[src/rtl/cpu16_seq.sv]
// Byte-wide fetch / decode / execute / writeback sequencer for a 16-bit core.
// One instruction is fetched as two bytes (high byte first) from the address in pc.
module cpu16_seq #(
    parameter logic [15:0] RESET_PC = 16'h0000,
    parameter logic [3:0]  HALT_OP  = 4'hF
) (
    input  logic        ck,
    input  logic        rst,
    input  logic        start,
    input  logic        mem_rdy,
    input  logic [7:0]  mem_rdata,
    output logic        mem_req,
    output logic [15:0] mem_addr,
    output logic [15:0] pc,
    output logic [15:0] ir,
    output logic [15:0] icnt,
    output logic [3:0]  rf_ra,
    output logic [3:0]  rf_rb,
    output logic [3:0]  rf_wa,
    output logic        rf_we,
    output logic [3:0]  alu_op,
    output logic        ab_le,
    output logic        out_le,
    output logic        halted,
    output logic [2:0]  state
);

    typedef enum logic [2:0] {
        IDLE     = 3'd0,
        FETCH_HI = 3'd1,
        FETCH_LO = 3'd2,
        DECODE   = 3'd3,
        EXEC     = 3'd4,
        WB       = 3'd5,
        HALT     = 3'd6
    } state_t;

    state_t state_r;
    state_t state_next;

    always_ff @(posedge ck) begin
        if (rst) begin
            state_r <= IDLE;
            pc      <= RESET_PC;
            ir      <= 16'h0000;
            icnt    <= 16'h0000;
        end else begin
            state_r <= state_next;
            if (state_r == FETCH_HI && mem_rdy) begin
                ir[15:8] <= mem_rdata;
                pc       <= pc + 16'd1;
            end
            if (state_r == FETCH_LO && mem_rdy) begin
                ir[7:0] <= mem_rdata;
                pc      <= pc + 16'd1;
            end
            if (state_r == WB) begin
                icnt <= icnt + 16'd1;
            end
        end
    end

    // HALT has no exit here; only rst brings the core back to IDLE.
    always_comb begin
        state_next = state_r;
        case (state_r)
            IDLE:     if (start)   state_next = FETCH_HI;
            FETCH_HI: if (mem_rdy) state_next = FETCH_LO;
            FETCH_LO: if (mem_rdy) state_next = DECODE;
            DECODE:   state_next = (ir[15:12] == HALT_OP) ? HALT : EXEC;
            EXEC:     state_next = WB;
            WB:       state_next = FETCH_HI;
            HALT:     state_next = HALT;
            default:  state_next = IDLE;
        endcase
    end

    assign mem_req  = (state_r == FETCH_HI) || (state_r == FETCH_LO);
    assign ab_le    = (state_r == DECODE);
    assign out_le   = (state_r == EXEC);
    assign rf_we    = (state_r == WB);
    assign halted   = (state_r == HALT);
    assign mem_addr = pc;
    assign rf_ra    = ir[7:4];
    assign rf_rb    = ir[3:0];
    assign rf_wa    = ir[11:8];
    assign alu_op   = ir[15:12];
    assign state    = state_r;

endmodule

[config.mk]
export PLATFORM = ihp-sg13g2
export DESIGN_NAME = cpu16_seq
export DESIGN_NICKNAME = d
export VERILOG_FILES = /design/src/rtl/cpu16_seq.sv
export SDC_FILE = /design/constraint.sdc
export NUM_CORES = 1
export LEC_CHECK = 0
export BUFFER_PORTS_ARGS = -buffer_cell sg13g2_buf_2
export CAP_MARGIN = 15
export CORE_AREA = 25 25 141 110
export CTS_CLUSTER_DIAMETER = 120
export DETAILED_ROUTE_END_ITERATION = 10
export DIE_AREA = 0 0 166 135
export PLACE_DENSITY = 0.82
export SYNTH_ARGS = -nofsm -noshare
export SYNTH_HDL_FRONTEND = slang
export SYNTH_SLANG_ARGS = --single-unit
[constraint.sdc]
create_clock -name ck -period 4 [get_ports ck]
set_clock_uncertainty 0.2 [all_clocks]
set_input_delay 0.2 -clock ck [delete_from_list [all_inputs] [get_ports ck]]
set_output_delay 0.2 -clock ck [all_outputs]
set_load 0.02 [all_outputs]
======== After elaboration in Yosys (flattened, before gate mapping) ========
Index checks and enable logic that the tools add are counted.
word-level totals
  register bits after elaboration ......... 51
  input port bits ......................... 12
  output and inout port bits .............. 88
  word-level logic and storage cells ...... 30
cells by class
  add/sub/neg operators ................... 2
  equal/unequal tests ..................... 10
  mux-type cells .......................... 7
  reduce and logical (&&, ||, !) cells .... 6
operators by type and width
  kind                   count
  $add 16x1->16 const B  2
  $mux 16                2
  $pmux 3 s7             1
  $eq 3x3->1 const B     3
  $mux 3                 3
  $eq 3x2->1 const B     2
  $ne 2x2->1 const B     3
  $eq 4x4->1 const B     1
  $eq 3x1->1 const B     1
  $logic_not 3->1        1
  $reduce_and 3->1       1
  $logic_and 1x1->1      2
  $mux 2                 1
  $reduce_bool 2->1      1
  $logic_or 1x1->1       1

======== Logic depth before layout (Yosys ltp) ========
Gate-level depths: netlist of run 1.
  word-level depth ........................ 4
  depth in mapped cells ................... 7
  gate-level depth less buffers ........... 4

======== Worst setup path before layout of run 1 ========
OpenSTA, ideal clock, no wires.
  kind .................................... flip-flop to flip-flop
  start point ............................. reg pc[3], in the netlist mem_addr[3]
  end point ............................... reg pc[15], in the netlist mem_addr[15]
  library setup time ...................... 118 ps
  arrival time ............................ 1,084 ps
  data required time ...................... 3,682 ps
  path slack .............................. 2,597 ps
  cell stages (with the launch flop) ...... 5
  path buffers ............................ 0
  period minus slack after synthesis ...... 1,403 ps
  path through ............................ dfrbpq_1 -> nand4_1 -> nor4_2 -> nand4_1 -> mux2_1
between the ends
  word-level cells in the longest chain between the ends .. 3
ends and longest elaborated chain
  what                    RTL line  RTL
  start, declared         14        output logic [15:0] pc,
  start signal, assigned  51        pc <= pc + 16'd1;
  start signal, assigned  55        pc <= pc + 16'd1;
  $add 16x1->16 (*)       51, 55
  $mux 16                 49        if (state_r == FETCH_HI && mem_rdy) begin
  $mux 16 (*)             53        if (state_r == FETCH_LO && mem_rdy) begin
Every way passes the cells marked *; elsewhere a longest branch is shown, timed or not. The select of a mux whose other input is x is not followed.
A chain may end at the register's enable or synchronous reset.

======== Worst setup path in the final report of run 1 ========
  start point ............................. reg state_r[1], in the netlist state[1]
  end point ............................... reg pc[14], in the netlist mem_addr[14]
between the ends
  word-level cells in the longest chain between the ends .. 3
  elaborated cells on any way between the ends .. 6
  those cells by class .................... 2 x eq/ne; 1 x mux; 3 x reduce/logical
ends and longest elaborated chain
  what                                                 RTL line  RTL
  start, declared                                      38        state_t state_r;
  start signal, assigned                               48        state_r <= state_next;
  $eq 3x2->1 / $eq 3x1->1 (equally long branches)      53, 49
  $logic_and 1x1->1 (on tied branches)                 53, 49
  $mux 16 / $reduce_bool 2->1 (equally long branches)  --
Several ways; a longest one is shown, not always the timed one.

==> reports/metrics.yaml, run 1 <==
status: "completed"
synth_area_leaders: "dfrbpq_1, nand2_1, buf_1"
wl_per_cell_um: 23.8
tap_cells: 0
drv_fanout: 0
pin_count: 100
setup_viol: 0
yosys-top-cells-count: "dfrbpq_1, nand2_1, buf_1"
final_max_slew_viol_count: 0
routed-wl-metal4_um: 154
p_int_w: 0.000813
grt_pass1_vias: 2319
diodes: 0
worst_pin_slew_ns: 0.331
synth_most_common_cell: "dfrbpq_1"
ff2ff_path_depth: 6
metal4_usage_pct: 0
crit_start: "state[1]"
worst_ir_drop_vdd_mv: 2.16
cts.path.max_buffers: 2
r2r_end: "mem_addr[14]"
die_x_um: 166
synth.mux.area_fraction_pct: 0.755
synth_area_um2: 4810
numPortBuffers: 99
grt_setup_unrepaired: "false"
synthXorXnorAreaFrac_pct: 6.04
whs_endpoint: "state[0]"
antenna_found_initial: 0
numCtsBuffers: 9
ant_nets: 0
period_share_pct: 40.1
hpwl_um: 8530
hp-start: "start"
wl_metal2_um: 5590
synth_compound_gate_area_share_pct: 8.34
die-area_um2: 22400
min_path_type: "input pin to register"
grt_pass1_wl_um: 16000
crit_path_top_delay_cell: "dfrbpq_1"
synth.yosys.seq_area_share_pct: 52.0
synth-main-ff-cell: "dfrbpq_1"
worst_ep_arrival_time_ns: 1.52
grt_max_degree: 9
cp-start-kind: "register"
clockPowerShare_pct: 20.2
vias: 2252
cts.sinks: 51
clock_latency_ns: 0.23
drt_wl_total_um: 10600
grtUsagemetal3_pct: 10.5
vias_per_cell: 5.05
die_y_um: 135
path_class: "register to register"
period_needed_ns: 1.60
drc_errors: 0
first_iter_violations: 122
reg2reg_from: "state[1]"
fp-row-count: 22
cp_common_cell: "buf_1"
synth_comb_area_leader: "simple AND/OR/NAND/NOR gates"
cts_setup_buffers: 0
ys.warnings.count: 1
p_leak_nw: 243
use_metal2_pct: 15.9
yosysTopAreaCellShare_pct: 52.0
ys_types: 27
cts_root_buf: "buf_4"
setup_tns_ns: 0
comb_power_share_pct: 7.6
synth-simple-area-share_pct: 23.7
hold_viol_final: 0
cap_violations: 0
drtPass1Iterations: 5
power_frac_seq_pct: 72.1
final_nets: 455
p_per_area_nw_per_um2: 160
start_util_pct: 50.2
switchingPower_w: 0.000163
cp.required_ns: 3.92
ys_ff_latch: 51
metal3WireLength_um: 4890
syn_area_per_cell_um2: 15.7
max_slew_margin_pct: 86.8
endpoint_kind: "register"
final_util_pct: 63.9
synth_top_area_cell: "dfrbpq_1"
grt_use_total_pct: 6.41
area_delta_synth_final_pct: 27.3
p_sw_share_pct: 16.7
htree_levels: 3
path_max_fanout: 8
synthCells: 306
busiest_layer: "Metal2"
cts-resized-gates: 0
design.core.area_um2: 9580
cts_tree: "done"
layout-drive-gt1-share_pct: 24.4
rrSetupSlack_ns: 2.40
crit_buf_inv: 2
critPathMaxStageDelay_ns: 0.23
overflow: 0
fillCellCount: 513
cts.clk_slew.worst_paths_ns: 0.05
gp_congestion: 0.575
min_path_cells: 5
critPathTopFamily: "simple AND/OR/NAND/NOR gates"
max_freq_mhz: 624
path_cells: "buf_1 > xnor2_1 > buf_1 > nor3_1 > nand4_1 > mux2_1"
==> flip-flops by register name (all words and copies together), names as in the netlist <==
signal and count:
icnt 16, ir 16, mem_addr 16, state 3
==> metrics by stage <==
stage / worst slack (ns) / std cells / hold WS (ns) / area [um2] / power [W]
2_1_floorplan: 2.60 / 356 / 0.106 / 5170 / 0.000759
3_3_place_gp: 2.49 / 423 / 0.0960 / 5820 / 0.000782
3_5_place_dp: 2.43 / 423 / 0.103 / 5820 / 0.000783
4_1_cts: 2.40 / 446 / 0.0388 / 6120 / 0.000983
5_1_grt: 2.29 / 446 / 0.0555 / 6120 / 0.00101
6_report: 2.40 / 446 / 0.0527 / 6120 / 0.000977
==> final cells by class <==
class / count / area [um2] / area share [%]
flip-flops and latches: 51 / 2500 / 40.8
multi-input cells: 193 / 1870 / 30.5
repair buffers: 122 / 1150 / 18.7
tie cells: 51 / 370 / 6.05
clock buffers: 9 / 131 / 2.13
inverters: 15 / 81.6 / 1.33
clock inverters: 5 / 27.2 / 0.445
==> timing repair <==
action	in CTS	in global routing
hold buffers	9	0
endpoints found under the setup margin	0	0
endpoints found under the hold margin	17	0
==> layout by cell type, fill, tap and decap left out, types with 2 or more instances in the layout <==
cell type,count
buf_2,99
and4_1,2
dfrbpq_1,51
nor2_1,29
nand2_1,41
a21oi_1,30
inv_1,20
dlygate4sd3_1,9
nand3b_1,9
and2_1,3
nand3_1,5
xnor2_1,17
buf_1,14
nor2b_1,6
buf_4,9
nand4_1,8
xor2_1,3
tiehi,51
mux2_1,2
nor3_1,6
o21ai_1,13
or3_1,6
nor4_1,6
nand2b_1,3
==> power groups by stage <==
stage               Combinational, W  Sequential, W  Clock, W
finish                     0.0000747       0.000705  0.000198
global route               0.0000825       0.000705  0.000220
CTS                        0.0000747       0.000704  0.000204
detailed placement         0.0000690       0.000714         0
global placement           0.0000677       0.000714         0
floorplan                  0.0000399       0.000719         0
==> tightest hold or removal path: stages <==
cell and delay, ns:
buf_2 0.06, nor3_1 0.04, a21oi_1 0.04, o21ai_1 0.06, inv_1 0.03
==> how the worst max path moves through the flow <==
stage / endpoint / depth (start not counted)
global route: mem_addr[14] / 6
detailed placement: mem_addr[14] / 6
finish: mem_addr[14] / 6
floorplan: mem_addr[15] / 4
global placement: mem_addr[14] / 6
CTS: mem_addr[14] / 6
==> logic make-up (layout without fill, tap and decap cells) <==
| logic type | Yosys count | after routing |
|---|---|---|
| muxes | 2 | 2 |
| AOI/OAI and AO/OA | 44 | 44 |
| other | 1 | 51 |
| DFF | 51 | 51 |
| xor gates and xnor gates | 20 | 20 |
| buffers and inverters | 61 | 151 |
| and+or+nand+nor | 127 | 127 |
==> per-layer routing <==
layer | vias up | part of all wire, %
Metal1 | 1251 | -
Metal2 | 972 | 53
Metal3 | 29 | 46
Metal4 | 0 | 1.4
Metal5 | - | 0
No activity file was read; power rests on OpenSTA's default activity.
==> run 2: changes to the inputs <==
==> config.mk (replaced) <==
export PLATFORM = ihp-sg13g2
export DESIGN_NAME = cpu16_seq
export DESIGN_NICKNAME = d
export VERILOG_FILES = /design/src/rtl/cpu16_seq.sv
export SDC_FILE = /design/constraint.sdc
export NUM_CORES = 1
export LEC_CHECK = 0
export ABC_AREA = 1
export BUFFER_PORTS_ARGS = -buffer_cell sg13g2_buf_2
export CAP_MARGIN = 15
export CORE_AREA = 25 25 140 109
export CTS_CLUSTER_DIAMETER = 120
export DETAILED_ROUTE_END_ITERATION = 10
export DIE_AREA = 0 0 165 134
export PLACE_DENSITY = 0.8
export SYNTH_ARGS = -nofsm -noshare
export SYNTH_HDL_FRONTEND = slang
export SYNTH_SLANG_ARGS = --single-unit
==> constraint.sdc (replaced) <==
create_clock -name ck -period 1.5 [get_ports ck]
set_clock_uncertainty 0.2 [all_clocks]
set_input_delay 0.075 -clock ck [delete_from_list [all_inputs] [get_ports ck]]
set_output_delay 0.075 -clock ck [all_outputs]
set_load 0.02 [all_outputs]
==> run 2 against run 1 <==
The flow now finishes with violations (negative setup slack). Hold slack improved by 0.0014 ns. Power rose to 3.2 times the previous value. Critical path depth up 5. Highest routed layer unchanged. Worst setup slack lost 2.6 ns. First-iteration DRC count increased by 41%. Maximum frequency decreased by 3.4%. Core utilization is 8.0 points higher. Register-to-register slack got worse by 2.6 ns. Area after synthesis shrank 6.0%. Largest power group unchanged. Final area rose by 6.5%.
==> reports/metrics.yaml, run 2 <==
ys_ff_latch: 51  # unchanged
final_util_pct: 71.9  # +8.0 points
yosysTopAreaCellShare_pct: 55.3  # +3.3 points
area_delta_synth_final_pct: 44.2
ff2ff_path_depth: 11  # +5
drt_wl_total_um: 11200  # +5.7%
cp.required_ns: 1.42  # -2.50 ns
r2r_end: "icnt[15]"
status: "finished, violations left"
p_leak_nw: 198  # -18%
cts.sinks: 51  # unchanged
die_y_um: 134  # -0.74%
numCtsBuffers: 9  # unchanged
synth_comb_area_leader: "simple AND/OR/NAND/NOR gates"
metal3WireLength_um: 4660  # -4.8%
worst_pin_slew_ns: 0.201  # -0.130 ns
synth_most_common_cell: "dfrbpq_1"
tap_cells: 0  # unchanged
cp-start-kind: "register"
gp_congestion: 0.539  # -6.4%
period_share_pct: 111  # +71 points
design.core.area_um2: 9070  # -5.3%
pin_count: 100  # unchanged
fp-row-count: 21  # -4.5%
crit_path_end: "icnt[15]"
worst_ep_arrival_time_ns: 1.58  # +0.06 ns
die-area_um2: 22100  # -1.3%
path_max_fanout: 5  # -3
fillCellCount: 439  # -14%
htree_levels: 3  # unchanged
use_metal2_pct: 17.0  # +1.1 points
power_frac_seq_pct: 64.0  # -8.1 points
seq_area_um2: 2510  # +0.29%
cts.path.max_buffers: 2  # unchanged
wl_per_cell_um: 22.1  # -7.2%
vias_per_cell: 4.79  # -5.2%
grt_setup_unrepaired: "true"
worst_ir_drop_vdd_mv: 5.95  # +180%
final_max_slew_viol_count: 0  # unchanged
cts_tree: "done"
total_power_w: 0.00313  # +220%
final_cell_mix: "buf_2, buf_1, tiehi, dfrbpq_1, inv_1"
drc_errors: 0  # unchanged
comb_power_share_pct: 18.9  # +11 points
multi_input_area_um2: 1560  # -16%
ant_nets: 0  # unchanged
switchingPower_w: 0.000699  # +330%
violations: "negative setup slack"
wl_metal2_um: 6040  # +8.2%
crit_start: "state[2]"
synthCells: 303  # -0.98%
synth_area_leaders: "dfrbpq_1, nor2_1, buf_1"
synth_area_um2: 4520  # -6.0%
syn_area_per_cell_um2: 14.9  # -5.1%
max_freq_mhz: 603  # -3.4%
synth-main-ff-cell: "dfrbpq_1"
fin_ws_ns: -0.159  # -2.56 ns
synth_top_area_cell: "dfrbpq_1"
synth.yosys.seq_area_share_pct: 55.3  # +3.3 points
synth-simple-area-share_pct: 23.9  # +0.23 points
diodes: 0  # unchanged
routed-wl-metal4_um: 537  # +250%
start_util_pct: 49.8  # -0.35 points
grt_max_degree: 9  # unchanged
clock_latency_ns: 0.24  # about the same
metal4_usage_pct: 0.472  # +0.47 points
grtUsagemetal3_pct: 9.72  # -0.73 points
final_nets: 517  # +14%
antenna_found_initial: 0  # unchanged
cap_violations: 0  # unchanged
rrSetupSlack_ns: -0.16  # -2.56 ns
drv_fanout: 0  # unchanged
setup_viol: 11  # +11
vias: 2431  # +7.9%
overflow: 0  # unchanged
final_common_cell: "buf_2"
p_per_area_nw_per_um2: 480  # +200%
synth_compound_gate_area_share_pct: 8.07  # -0.27 points
hpwl_um: 8610  # +0.87%
p_int_w: 0.00243  # +200%
layout-drive-gt1-share_pct: 32.1  # +7.6 points
cts.clk_slew.worst_paths_ns: 0.05  # about the same
synthXorXnorAreaFrac_pct: 0  # -6.0 points
max_slew_margin_pct: 92.0  # +5.2 points
period_needed_ns: 1.66  # +0.0563 ns
min_path_type: "input pin to register"
numPortBuffers: 99  # unchanged
ys_types: 25  # -7.4%
clockPowerShare_pct: 17.1  # -3.1 points
ys.warnings.count: 1  # unchanged
cts_root_buf: "buf_4"
die_x_um: 165  # -0.60%
grt_pass1_vias: 2404  # +3.7%
reg2reg_from: "state[2]"
grt_use_total_pct: 6.59  # +0.18 points
yosys-top-cells-count: "dfrbpq_1, inv_1, nor2_1"
synth.mux.area_fraction_pct: 0  # -0.75 points
drtPass1Iterations: 4  # -1
hold_viol_final: 0  # unchanged
grt_pass1_wl_um: 16000  # about the same
p_sw_share_pct: 22.3  # +5.6 points
path_class: "register to register"
endpoint_kind: "register"
first_iter_violations: 172  # +41%
busiest_layer: "Metal2"
==> run 2: how the worst min path moves through the flow <==
stage | start | cells past startpoint | slack (ns) | endpoint
5_1_grt | mem_rdy | 5 | 0.07 | ir[0]
3_5_place_dp | rst | 2 | 0.05 | mem_addr[9]
3_3_place_gp | rst | 2 | 0.05 | mem_addr[9]
4_1_cts | mem_rdy | 4 | 0.003 | ir[0]
6_report | mem_rdy | 6 | 0.05 | mem_addr[0]
2_1_floorplan | rst | 3 | 0.007 | state[0]
==> run 2: power by group through the flow <==
stage	clock, W	combinational (W)	sequential (W)
floorplan	0	0.000239	0.00208
global placement	0	0.000476	0.00203
detailed placement	0	0.000488	0.00203
CTS	0.000549	0.000574	0.00200
global route	0.000595	0.000655	0.00201
finish	0.000534	0.000591	0.00200
==> run 2: final cells by class <==
cell class              count  area share (%)
flip-flops and latches     51            38.4
multi-input cells         164            23.9
inverters                  46            4.17
clock buffers               9            2.00
tie cells                  51            5.68
clock inverters             5           0.417
repair buffers            182            25.4
==> run 2: timing repair <==
| item | in CTS | in global routing |
|---|---|---|
| cloned | 0 | 0 |
| setup buffers | 28 | 15 |
| setup endpoints to repair | 8 | 21 |
| pin swaps | 6 | 17 |
| hold buffers | 12 | 0 |
| endpoints found under the hold margin | 30 | 0 |
| resized for setup | 7 | 34 |
==> run 2: per-layer routing <==
metal	part of all wire, %	up-vias
Metal5	0	-
Metal4	4.8	0
Metal3	41	57
Metal2	54	1036
Metal1	-	1338
==> run 2: through the flow <==
step                      cells  TNS (ns)  hold WS [ns]  setup WS, ns  instance area [um2]
after floorplan             353    -0.769       0.00739        -0.154                 4890
after global placement      447   -0.0710        0.0501       -0.0435                 5740
after detailed placement    447    -0.544        0.0462        -0.173                 5740
after CTS                   501    -0.378       0.00325        -0.104                 6330
after global routing        508     -2.77        0.0698        -0.327                 6520
final                       508     -1.19        0.0541        -0.159                 6520
==> run 2: cells by family (layout without fill, tap and decap cells) <==
group	Yosys count	count (layout)
AO/OA/AOI/OAI	40	40
buffers and inverters	87	242
flip-flops	51	51
other	1	51
AND/OR/NAND/NOR	124	124
==> run 2: critical path: stages (launching register included) <==
cell and delay, ns:
dfrbpq_2 0.22, buf_1 0.09, nand3_1 0.12, inv_2 0.05, nand4_1 0.17, nor3_2 0.13, nand4_1 0.16, nor3_2 0.14
buf_2 0.12, nand3_1 0.06, nand2_1 0.04, nor2_1 0.03
==> run 3: changes to the inputs <==
--- a/config.mk
+++ b/config.mk
@@ -8,11 +8,11 @@
 export ABC_AREA = 1
 export BUFFER_PORTS_ARGS = -buffer_cell sg13g2_buf_2
 export CAP_MARGIN = 15
-export CORE_AREA = 25 25 140 109
+export CORE_AREA = 25 25 154 118
 export CTS_CLUSTER_DIAMETER = 120
 export DETAILED_ROUTE_END_ITERATION = 10
-export DIE_AREA = 0 0 165 134
-export PLACE_DENSITY = 0.8
+export DIE_AREA = 0 0 179 143
+export PLACE_DENSITY = 0.66
 export SYNTH_ARGS = -nofsm -noshare
 export SYNTH_HDL_FRONTEND = slang
 export SYNTH_SLANG_ARGS = --single-unit
==> run 3 against run 2 <==
Clock power about the same. Global-route usage is 0.68 points lower. Clock-buffer cell count stayed put. Sequential power barely moved. Largest power group unchanged. Core utilization shrank 17 points. Flip-flop and latch count is the same. The flow still finishes with violations (negative setup slack). Cell count is 2.8% lower. Critical path depth up 1. Via count down 3.0%.
==> reports/metrics.yaml, run 3 (synthesis gave the netlist of run 2 again) <==
status: "finished, violations left"
violations: "negative setup slack"
p_int_w: 0.00240  # -1.2%
cts_tree: "done"
die_x_um: 179  # +8.5%
vias_per_cell: 4.77  # -0.25%
tap_cells: 0  # unchanged
fin_ws_ns: -0.0925  # +0.0665 ns
antenna_found_initial: 0  # unchanged
period_share_pct: 106  # -4.4 points
total_power_w: 0.00308  # -1.6%
final_nets: 503  # -2.7%
start_util_pct: 38.9  # -11 points
min_path_type: "input pin to register"
pin_count: 100  # unchanged
path_max_fanout: 4  # -1
critPathTopFamily: "simple AND/OR/NAND/NOR gates"
critPathMaxStageDelay_ns: 0.22  # about the same
wl_per_cell_um: 22.2  # +0.24%
diodes: 0  # unchanged
dp_slack_ns: -0.105  # +0.0679 ns
die-area_um2: 25600  # +16%
path_cells: "inv_4 > nor2_2 > nand3_1 > nand2_2 > nand4_1 > nor3_2 > nand3_1 > buf_4 > nor3_2 > nand2_2 > nand2b_2 > nor2b_2"
cap_violations: 0  # unchanged
drt_wl_total_um: 11000  # -2.5%
gp_congestion: 0.562  # +4.4%
crit_path_top_delay_cell: "dfrbpq_2"
ant_nets: 0  # unchanged
power_frac_seq_pct: 65.0  # +1.0 points
comb_power_share_pct: 17.7  # -1.2 points
path_class: "register to register"
numPortBuffers: 99  # unchanged
fillCellCount: 701  # +60%
drv_fanout: 0  # unchanged
p_leak_nw: 356  # +80%
overflow: 0  # unchanged
period_needed_ns: 1.59  # -0.0665 ns
p_sw_share_pct: 22.0  # -0.32 points
cts_root_buf: "buf_4"
switchingPower_w: 0.000678  # -3.1%
cp.required_ns: 1.42  # about the same
grt_max_degree: 9  # unchanged
cp-start-kind: "register"
first_iter_violations: 165  # -4.1%
grt_use_total_pct: 5.91  # -0.68 points
worst_ir_drop_vdd_mv: 7.66  # +29%
max_slew_margin_pct: 92.0  # about the same
cts.sinks: 51  # unchanged
grt_setup_unrepaired: "true"
clockPowerShare_pct: 17.3  # +0.2 points
setup_viol: 7  # -4
hold_viol_final: 0  # unchanged
crit_buf_inv: 2  # -1
layout-drive-gt1-share_pct: 29.4  # -2.7 points
design.core.area_um2: 11600  # +28%
drtPass1Iterations: 5  # +1
drc_errors: 0  # unchanged
grt_pass1_vias: 2431  # +1.1%
seq_area_um2: 2500  # about the same
fin_area_um2: 6340  # -2.8%
die_y_um: 143  # +6.7%
hold_ws_ns: 0.0426  # -0.0115 ns
multi_input_area_um2: 1510  # -3.0%
final_common_cell: "buf_2"
cts.path.max_buffers: 2  # unchanged
cts.clk_slew.worst_paths_ns: 0.05  # about the same
p_per_area_nw_per_um2: 486  # +1.1%
numCtsBuffers: 9  # unchanged
clock_latency_ns: 0.24  # about the same
htree_levels: 3  # unchanged
fp-row-count: 24  # +14%
hpwl_um: 8730  # +1.4%
area_delta_synth_final_pct: 40.3
final_cell_mix: "buf_2, buf_1, tiehi, inv_1, dfrbpq_1"
worst_ep_arrival_time_ns: 1.51  # -0.07 ns
endpoint_kind: "register"
vias: 2358  # -3.0%
setup_tns_ns: -0.403  # +0.791 ns
max_freq_mhz: 628  # +4.2%
final_max_slew_viol_count: 0  # unchanged
grt_pass1_wl_um: 16400  # +2.8%
post_dp_cell_area_um2: 5770  # +0.51%
worst_pin_slew_ns: 0.201  # -0.000337 ns
==> run 3: changes by cell type in the layout (fill, tap and decap cells not counted), sizes merged <==
cell	previous run	this run
buf	179	166
dlygate4sd3	12	11
==> run 3: repair_timing <==
item / in CTS / in global routing
resized for setup: 8 / 14
endpoints found under the hold margin: 27 / 0
pin swaps: 6 / 6
setup buffers: 23 / 7
hold buffers: 11 / 0
endpoints found under the setup margin: 7 / 25
==> run 3: power groups by stage <==
stage	logic, W	clock network (W)	registers [W]
floorplan	0.000239	0	0.00208
global placement	0.000486	0	0.00203
detailed placement	0.000496	0	0.00203
CTS	0.000540	0.000562	0.00200
global route	0.000600	0.000621	0.00201
finish	0.000546	0.000532	0.00200
==> run 3: metal layers <==
metal / vias up / global-route usage, % / wire length [um]
Metal2: 1021 / 15.3 / 6140
Metal4: 2 / 0.254 / 236
Metal5: - / 0 / 6
Metal1: 1303 / - / -
Metal3: 32 / 8.86 / 4570
==> run 3: final timing paths <==
kind	start	to	slack [ns]	cells after the start
worst max-delay path	state[0]	mem_addr[15]	-0.09	12
worst min-delay path	mem_rdy	mem_addr[0]	0.04	6
worst max register to register	state[0]	mem_addr[15]	-0.09	12
worst min register to register	ir[9]	ir[9]	0.10	2
==> run 3: layout make-up <==
class | count | share of cell area, %
inverters | 46 | 4.15
clock inverters | 5 | 0.429
clock buffers | 9 | 2.06
multi-input cells | 164 | 23.8
flip-flops and latches | 51 | 39.5
repair buffers | 168 | 24.2
tie cells | 51 | 5.84
==> run 3: tightest hold or removal path: cells and delay by family <==
family                 cells  cell delay (ns)
and+or+nand+nor            4             0.22
buffers and inverters      2             0.14
==> run 3: metrics by stage <==
stage	utilization, %	std cells
4_1_cts	54.2	499
3_3_place_gp	49.6	451
5_1_grt	54.5	494
2_1_floorplan	-	353
3_5_place_dp	49.6	451
6_report	54.5	494
